## src/rtl/instr_pkg.sv

```systemverilog
// Shared definitions for the run-time loadable instruction memory:
// default widths, well-known instruction words and the loader state encoding.
package instr_pkg;

   localparam int DEF_DATA_W = 8;
   localparam int DEF_ADDR_W = 5;

   localparam logic [DEF_DATA_W-1:0] DEF_NOP_WORD = '0;
   localparam logic [DEF_DATA_W-1:0] HALT_WORD    = 8'hFF;

   typedef enum logic [1:0] {
      IDLE = 2'd0,
      LOAD = 2'd1,
      RUN  = 2'd2
   } state_t;

endpackage

```

## src/rtl/instr_ram_1r1w.sv

```systemverilog
// DEPTH x DATA_W storage with one synchronous write port and one synchronous read port.
// Written in the plain inferable form so a vendor RAM macro can replace it.
module instr_ram_1r1w #(
   parameter int DATA_W = 8,
   parameter int ADDR_W = 5
) (
   input  logic              clk,
   input  logic              we,
   input  logic [ADDR_W-1:0] waddr,
   input  logic [DATA_W-1:0] wdata,
   input  logic              re,
   input  logic [ADDR_W-1:0] raddr,
   output logic [DATA_W-1:0] rdata
);

   localparam int DEPTH = 2 ** ADDR_W;

   logic [DATA_W-1:0] mem [DEPTH];

   // Read data only changes on a read, so it holds between fetches.
   always_ff @(posedge clk) begin
      if (we) mem[waddr] <= wdata;
      if (re) rdata <= mem[raddr];
   end

endmodule

```

## src/rtl/instr_mem_loader.sv

```systemverilog
// Instruction memory with a streaming auto-increment load port and a one-cycle
// registered fetch port; words never loaded read back as NOP_WORD and are flagged.
module instr_mem_loader
   import instr_pkg::*;
#(
   parameter int                 DATA_W   = DEF_DATA_W,
   parameter int                 ADDR_W   = DEF_ADDR_W,
   parameter logic [DATA_W-1:0]  NOP_WORD = '0
) (
   input  logic              clk,
   input  logic              rst_n,
   input  logic              load_start,
   input  logic [ADDR_W-1:0] load_base,
   input  logic              load_valid,
   input  logic [DATA_W-1:0] load_data,
   input  logic              load_last,
   output logic              load_ready,
   output logic              load_err,
   input  logic              fetch_req,
   input  logic [ADDR_W-1:0] fetch_addr,
   output logic              fetch_ready,
   output logic [DATA_W-1:0] instr,
   output logic              instr_valid,
   output logic              instr_unloaded,
   output logic              busy,
   output state_t            state_dbg
);

   localparam int DEPTH = 2 ** ADDR_W;

   // Handshakes: a load word transfers on a rising edge where load_valid and
   // load_ready are both high; a fetch transfers where fetch_req and fetch_ready
   // are both high, and its result appears with instr_valid on the next cycle.

   state_t              state_q, state_d;
   logic [ADDR_W-1:0]   ptr_q;
   logic [DEPTH-1:0]    vbit_q;
   logic                load_err_q;
   logic                instr_valid_q;
   logic                unloaded_q;
   logic                loaded_q;
   logic [DATA_W-1:0]   rdata;

   logic                wr_en;
   logic                fetch_acc;
   logic                start_go;
   logic                at_end;

   always_comb begin
      state_d     = state_q;
      load_ready  = 1'b0;
      busy        = 1'b0;
      fetch_ready = 1'b0;
      start_go    = 1'b0;
      unique case (state_q)
         IDLE: begin
            if (load_start) begin
               start_go = 1'b1;
               state_d  = LOAD;
            end
         end
         LOAD: begin
            load_ready = 1'b1;
            busy       = 1'b1;
            if (load_valid && (load_last || at_end)) state_d = RUN;
         end
         RUN: begin
            fetch_ready = ~load_start;
            if (load_start) begin
               start_go = 1'b1;
               state_d  = LOAD;
            end
         end
         default: state_d = IDLE;
      endcase
   end

   assign wr_en     = load_ready & load_valid;
   assign fetch_acc = fetch_req & fetch_ready;
   assign at_end    = (ptr_q == {ADDR_W{1'b1}});

   always_ff @(posedge clk or negedge rst_n) begin
      if (!rst_n) begin
         state_q <= IDLE;
      end else begin
         state_q <= state_d;
      end
   end

   // The pointer parks on the last word when a load overruns instead of wrapping.
   always_ff @(posedge clk or negedge rst_n) begin
      if (!rst_n) begin
         ptr_q      <= '0;
         vbit_q     <= '0;
         load_err_q <= 1'b0;
      end else begin
         if (start_go) begin
            ptr_q      <= load_base;
            load_err_q <= 1'b0;
         end else if (wr_en) begin
            vbit_q[ptr_q] <= 1'b1;
            if (!at_end) ptr_q <= ptr_q + 1'b1;
            else if (!load_last) load_err_q <= 1'b1;
         end
      end
   end

   always_ff @(posedge clk or negedge rst_n) begin
      if (!rst_n) begin
         instr_valid_q <= 1'b0;
         unloaded_q    <= 1'b0;
         loaded_q      <= 1'b0;
      end else begin
         instr_valid_q <= fetch_acc;
         if (fetch_acc) begin
            loaded_q   <= vbit_q[fetch_addr];
            unloaded_q <= ~vbit_q[fetch_addr];
         end
      end
   end

   instr_ram_1r1w #(
      .DATA_W (DATA_W),
      .ADDR_W (ADDR_W)
   ) u_ram (
      .clk   (clk),
      .we    (wr_en),
      .waddr (ptr_q),
      .wdata (load_data),
      .re    (fetch_acc),
      .raddr (fetch_addr),
      .rdata (rdata)
   );

   // The RAM output is not reset, so loaded_q masks it to NOP after reset.
   assign instr          = loaded_q ? rdata : NOP_WORD;
   assign instr_valid    = instr_valid_q;
   assign instr_unloaded = unloaded_q;
   assign load_err       = load_err_q;
   assign state_dbg      = state_q;

endmodule

```

## config.mk

```make
export PLATFORM = asap7
export DESIGN_NAME = instr_mem_loader
export DESIGN_NICKNAME = d
export VERILOG_FILES = /design/src/rtl/instr_pkg.sv /design/src/rtl/instr_ram_1r1w.sv /design/src/rtl/instr_mem_loader.sv
export SDC_FILE = /design/constraint.sdc
export NUM_CORES = 1
export LEC_CHECK = 0
export BUFFER_PORTS_ARGS = -buffer_cell BUFx4_ASAP7_75t_R
export CAP_MARGIN = 25
export CORE_ASPECT_RATIO = 0.9
export CORE_UTILIZATION = 25
export CORNER = TC
export DETAILED_ROUTE_END_ITERATION = 8
export GPL_TIMING_DRIVEN = 0
export PLACE_DENSITY = 0.5
export SLEW_MARGIN = 25
export SYNTH_ARGS = -nofsm -noshare
export SYNTH_HDL_FRONTEND = slang
export SYNTH_SLANG_ARGS = --single-unit
```

## constraint.sdc

```tcl
# times in ps, capacitances in fF
create_clock -name clk -period 300 [get_ports clk]
set_input_delay 30 -clock clk [delete_from_list [all_inputs] [get_ports clk]]
set_output_delay 30 -clock clk [all_outputs]
set_load 0.5 [all_outputs]
```

==> results_dict.tcl, run 1 <==
set metrics [dict create \
    grt_usage_pct 7.682 \
    layout.nets 1772 \
    synth_cell_types 39 \
    ir_drop_mv 5.715 \
    post-place-ws_ps -17.79 \
    ys_seq_area_share_pct 44.67 \
    cp-startpoint "ptr_q[1]$_DFFE_PN0P_" \
    crit_path_end_kind "register" \
    post-route-util_pct 28.48 \
    status "finished, final reports clean" \
    layout_common_cells "270 x AO21x1, 264 x DFFHQNx1, 233 x NOR2x1, 220 x NAND2x1, 101 x INVx1" \
    antennaDiodeCount 0 \
    die-area_um2 955.1 \
    coreArea_um2 829.1 \
    holdCritStartpoint "load_data[1]" \
    wl_m2_um 2811 \
    synth_flop_cell "DFFHQNx1" \
    fin_crit_ps 296.8 \
    m2_usage_pct 20.44 \
    drc 0 \
    holdWs_ps 3.062 \
    areaGrowthSynthToFinish_pct 13.08 \
    netlist_instances 1577 \
    grt_pass1_wl_um 8727 \
    startpoint_type "register" \
    drv_cap 0 \
    ant_nets 0 \
    crit_fanout 8 \
    async_reset_ff_share_pct 14.01 \
    tritoncts.num_buffers 18 \
    initial_core_util_pct 25.19 \
    final_common_cell "AO21x1" \
    cts_tree "built" \
    hold_class "input port to register" \
    drive_gt1_share_pct 27.50 \
    tightest_slew_ps 214.0 \
    synth_seq_cells 307 \
    leakage_nw 196.1 \
    syn_area_um2 208.8 \
    avgRoutedWirePerCell_um 3.114 \
    hold_viol 0 \
    fin_skew_ps 10.28 \
    finalCritPeriodShare_pct 98.93 \
    grt_max_degree 44 \
    drv_slew 0 \
    grt_use_m4_pct 1.952 \
    drt-initial-drc-count 429 \
    overflow 0 \
    post_drt_via_cell_ratio 7.692 \
    crit_type "register to register" \
    grtUsagem3_pct 14.43 \
    yosysWarnings 1 \
    dp_hpwl_um 4501 \
    dr_wl_m3_um 2785 \
    synth_top_area_cell "DFFHQNx1" \
    post-route-worst-setup-slack_ps 3.213 \
    std_cell_rows 101 \
    rsz0062_at_grt "yes" \
    clock_sinks 307 \
    cp.arrival_ps 381 \
    setup_viol 0 \
    port_buffers 36 \
    vias 15480 \
    required_ps 385 \
    netlist.area_leader.share_pct 36.86 \
    synth.top_cells.by_area "DFFHQNx1 37%, AO21x1 11%, NOR2x1 9.8%" \
    io_pins 40 \
    wl_um 6268 \
    wl_m4_um 581 \
    ctsHtreeMaxLevel 1 \
    power_density_nw_per_um2 22880 \
    clock_latency_ps 92 \
    grt_pass1_vias 13070 \
    gp_congestion 0.6033 \
    clk_pin_slew_ps 18 \
    grt-busiest-layer "M2" \
    dieHeight_um 29.42 \
    r2r-start "ptr_q[1]$_DFFE_PN0P_" \
    avgSynthCellArea_um2 0.1324 \
    p_total_w 0.005403 \
    max_freq_ghz 3.369 \
    clock_path_buffers 3 \
    root_buffer "BUFx8" \
    dieWidth_um 32.47 \
    relSlewSlack_pct 33.14 \
    dr.pass1.iters 4 \
]
## where the power goes
part,total [W],internal [W],switching [W]
combinational,0.00180,0.00101,0.000791
sequential,0.00263,0.00220,0.000426
clock,0.000968,0.000508,0.000461
total,0.00540,0.00372,0.00168
## per-layer routing
layer	vias to the layer above	share of wire (%)
M7	-	0
M6	0	0
M5	0	1.4
M4	93	9.3
M3	956	44
M2	8871	45
M1	5564	-
## layout make-up
| class | count | area (µm²) |
|---|---|---|
| Clock inverter | 5 | 0.7436 |
| Clock buffer | 27 | 7.130 |
| Tie cell | 43 | 1.881 |
| Sequential cell | 307 | 93.28 |
| Tap cell | 253 | 7.377 |
| Inverter | 108 | 4.899 |
| Timing Repair Buffer | 116 | 10.38 |
| Multi-Input combinational cell | 1037 | 98.98 |
| Buffer | 117 | 11.47 |
| Fill cell | 3735 | 592.9 |
## metrics by stage
stage	std cells	setup TNS [ps]	area (µm²)
floorplan	1619	0	210.7
global placement	1908	-621.7	221.7
detailed placement	1908	-804.5	221.7
CTS	1981	-22.27	233.0
global route	2013	-4.861	236.2
finish	2013	0	236.2
## repair_timing
action                     in CTS  in global routing
setup endpoints to repair     150                 84
gates cloned                    0                  2
pin swaps                       7                  5
hold endpoints to repair       69                  0
hold buffers                   35                  0
resized for setup               6                  9
setup buffers                   8                 35
## sequential cells by signal, summed over array words and instances (netlist names)
name / cells
instr_valid: 1
ptr_q: 5
vbit_q: 32
instr_unloaded: 1
state_dbg: 2
u_ram.rdata: 8
loaded_q: 1
u_ram.mem: 256
load_err: 1
## kinds of logic (layout without fill, tap and decap cells)
group / Yosys count / count (layout) / share of synthesized area, %
buffers and inverters: 232 / 373 / 8.043
other: 1 / 43 / 0.02095
flip-flops: 307 / 307 / 44.67
XOR/XNOR: 1 / 1 / 0.07680
AND/OR/NAND/NOR: 587 / 587 / 25.64
AO/OA/AOI/OAI: 449 / 449 / 21.55
## critical path: stages (launching register included)
cell and delay (ps):
DFFASRHQNx1 77, BUFx6f 29, OR5x2 63, BUFx12f 29, NOR2x2 27, BUFx12f 26
NOR2x1 9, AO21x2 26
## cells in the mapped netlist, types with 5 or more instances
cell,number
AND4x1,7
BUFx6f,24
OR2x2,12
OAI21x1,15
DFFASRHQNx1,43
OA21x2,33
OR4x1,30
AND2x2,11
AND3x1,29
BUFx2,65
NOR2x1,234
AND2x4,5
AO21x1,270
NAND2x1,221
AO21x2,8
BUFx3,29
INVx1,102
AO33x2,28
OR3x1,13
NOR2x2,21
DFFHQNx1,264
OA211x2,84
## path summary, 6_finish.rpt
kind | to | slack, ps | cells after the start
max in group asynchronous | vbit_q[22]$_DFFE_PN0P_ | 234 | 3
worst min register to register | vbit_q[6]$_DFFE_PN0P_ | 55 | 1
min in group asynchronous | vbit_q[14]$_DFFE_PN0P_ | 8 | 3
worst min-delay path | u_ram.mem[12][1]$_DFFE_PP_ | 3 | 4
worst max register to register | u_ram.mem[7][6]$_DFFE_PP_ | 3 | 7
worst max-delay path | u_ram.mem[7][6]$_DFFE_PP_ | 3 | 7
(Power assumes the default switching activity.)
==> run 2, diff against run 1 <==
- ABC_AREA: not set -> 1
- REMOVE_ABC_BUFFERS: not set -> 1
==> run 2 against run 1 <==
Sequential power decreased by 11%. Global-route usage down 1.5 points. Die area is 7.9% higher. Clock-buffer cell count stayed put. Maximum frequency is 0.80% higher. Sequential share of layout area decreased by 2.3 points. Cell area rose by 6.2%. Routed wire length down 12%. Worst hold slack lost 0.84 ps. Largest power group unchanged. First-iteration DRC count is 45% lower. Core utilization fell by 0.57 points. Synthesized cell count is 9.8% higher.
==> results_dict.tcl, run 2 <==
set metrics [dict create \
    status "finished, final reports clean" \
    setup_viol 0 \
    syn_area_um2 226.6 \
    dieHeight_um 30.56 \
    relSlewSlack_pct 43.26 \
    fin_crit_ps 294.4 \
    synth.top_cells.by_area "DFFHQNx1 34%, AO21x1 9.0%, NOR2x1 8.9%" \
    dp_hpwl_um 3330 \
    overflow 0 \
    power_density_nw_per_um2 19200 \
    rsz0062_at_grt "yes" \
    antennaDiodeCount 0 \
    hold_class "input port to register" \
    dieWidth_um 33.73 \
    hold_viol 0 \
    synth_cell_types 35 \
    layout.nets 1826 \
    finalCritPeriodShare_pct 98.14 \
    vias 15170 \
    cp.arrival_ps 368 \
    cts_tree "built" \
    post_drt_via_cell_ratio 7.302 \
    leakage_nw 210.6 \
    yosysWarnings 1 \
    clock_latency_ps 90 \
    synth_seq_cells 307 \
    tightest_slew_ps 181.6 \
    grt_pass1_wl_um 7995 \
    crit_fanout 16 \
    largest_reg_flops 256 \
    grt_usage_pct 6.212 \
    grt_max_degree 66 \
    synth_flop_cell "DFFHQNx1" \
    dr_wl_m3_um 2482 \
    drive_gt1_share_pct 22.82 \
    root_buffer "BUFx8" \
    io_pins 40 \
    dr.pass1.iters 4 \
    netlist.area_leader.share_pct 33.97 \
    ys_seq_area_share_pct 41.17 \
    wl_m4_um 326 \
    crit_type "register to register" \
    fillers 3962 \
    async_reset_ff_share_pct 14.01 \
    largestRegisters "u_ram.mem: 256 flops, vbit_q: 32 flops, u_ram.rdata: 8 flops" \
    synth_common_cells "264 x DFFHQNx1, 234 x AO21x1, 230 x NOR2x1" \
    tritoncts.num_buffers 19 \
    avgSynthCellArea_um2 0.1309 \
    startpoint_type "register" \
    netlist_instances 1731 \
    max_freq_ghz 3.397 \
    wl_m2_um 2657 \
    std_cell_rows 105 \
    initial_core_util_pct 25.21 \
    drt-initial-drc-count 235 \
    synth_top_area_cell "DFFHQNx1" \
    clock_path_buffers 3 \
    clock_sinks 307 \
    required_ps 374 \
    ctsHtreeMaxLevel 1 \
    setup-tns-final_ps 0 \
    regMostFlops "u_ram.mem" \
    drc 0 \
    die-area_um2 1031 \
    yosysMostFrequentCell "DFFHQNx1" \
    layout_common_cells "264 x DFFHQNx1, 234 x AO21x1, 230 x NOR2x1, 219 x NAND2x1, 128 x OAI21x1" \
    drv_cap 0 \
    gp_congestion 0.5384 \
    avgRoutedWirePerCell_um 2.670 \
    areaGrowthSynthToFinish_pct 10.73 \
    wl_um 5546 \
    p_total_w 0.004817 \
    coreArea_um2 898.6 \
    drv_slew 0 \
    ant_nets 0 \
    crit_path_end_kind "register" \
    grt_pass1_vias 13200 \
    ir_drop_mv 4.999 \
    port_buffers 39 \
    final_common_cell "DFFHQNx1" \
    fin_skew_ps 8.332 \
    clk_pin_slew_ps 17 \
]
[run 2: changes by cell type in the layout (fill, tap and decap cells not counted), moves of 18 or more]
cell / before / now
BUFx2: 97 / 34
AO21x1: 270 / 234
AO33x2: 28 / 0
NAND2x2: 1 / 22
AND2x2: 9 / 27
AOI211x1: 0 / 20
OAI21x1: 15 / 128
AOI21x1: 3 / 92
NOR2x2: 22 / 0
OA21x2: 33 / 117
OA211x2: 84 / 1
OR4x1: 30 / 0
BUFx3: 64 / 43
[run 2: worst max-delay path, stage by stage, from the launching register on]
cell,delay (ps)
DFFASRHQNx1,63
BUFx3,28
INVx4,10
AND3x4,30
AND3x4,41
NAND2x2,36
BUFx3,35
NOR2x1,10
AO21x1,19
[run 2: path summary, 6_finish.rpt]
path                       slack [ps]  cells after the start                      from                          to
max                                 6                      8  state_dbg[0]$_DFFE_PN0P_  u_ram.mem[17][5]$_DFFE_PP_
min                                 2                      2              load_data[0]  u_ram.mem[14][0]$_DFFE_PP_
max reg2reg                         6                      8  state_dbg[0]$_DFFE_PN0P_  u_ram.mem[17][5]$_DFFE_PP_
min reg2reg                        56                      1    vbit_q[17]$_DFFE_PN0P_      vbit_q[17]$_DFFE_PN0P_
max in group asynchronous         193                      8                     rst_n      vbit_q[17]$_DFFE_PN0P_
min in group asynchronous          20                      6                     rst_n        load_err$_DFFE_PN0P_
[run 2: kinds of logic after synthesis]
group | synth area share, %
XOR/XNOR | 0.07078
flip-flops | 41.17
buffers and inverters | 8.159
other | 0.01930
AND/OR/NAND/NOR | 22.68
AO/OA/AOI/OAI | 27.91
[run 2: report_power, final]
part / internal, W / leakage (nW) / switching [W] / total [W]
clock network: 0.000451 / 10.3 / 0.000439 / 0.000890
logic: 0.000848 / 134 / 0.000752 / 0.00160
registers: 0.00201 / 66.4 / 0.000314 / 0.00233
total: 0.00331 / 211 / 0.00150 / 0.00482
[run 2: cell type report]
cell class	instances	area, µm²	share of cell area (%)
Multi-Input combinational cell	1178	117.4	46.79
Sequential cell	307	93.28	37.18
Timing Repair Buffer	138	17.55	6.997
Tap cell	263	7.669	3.057
Clock buffer	27	6.459	2.574
Inverter	111	5.730	2.284
Tie cell	43	1.881	0.7497
Clock inverter	6	0.6853	0.2731
Timing Repair inverter	4	0.2333	0.09298
[run 2: stage by stage]
step / cell area, µm² / setup slack, ps / cells / hold WS (ps) / util, %
global route: 250.9 / -1.399 / 2077 / 0.6666 / 27.92
global placement: 226.8 / -593.2 / 1934 / 50.94 / 25.24
detailed placement: 232.1 / -102.9 / 1947 / 50.91 / 25.83
CTS: 246.1 / -3.349 / 2037 / 0.01309 / 27.38
finish: 250.9 / 5.582 / 2077 / 2.221 / 27.92
floorplan: 215.1 / -188.4 / 1632 / 8.837 / -
[run 2: timing repair]
item,4_1_cts,5_1_grt
cloned,4,9
pin swaps,8,7
endpoints found under the hold margin,112,12
gates resized for setup,33,18
hold buffers,25,3
endpoints found under the setup margin,307,144
setup buffers,28,26
[run 2: routing by layer]
metal	part of all wire [%]	vias to the layer above	track usage [%]
M7	0	-	0
M6	0	0	0
M5	1.4	0	0.7007
M4	5.9	65	0.9834
M3	45	616	11.62
M2	48	8744	16.92
M1	-	5742	-
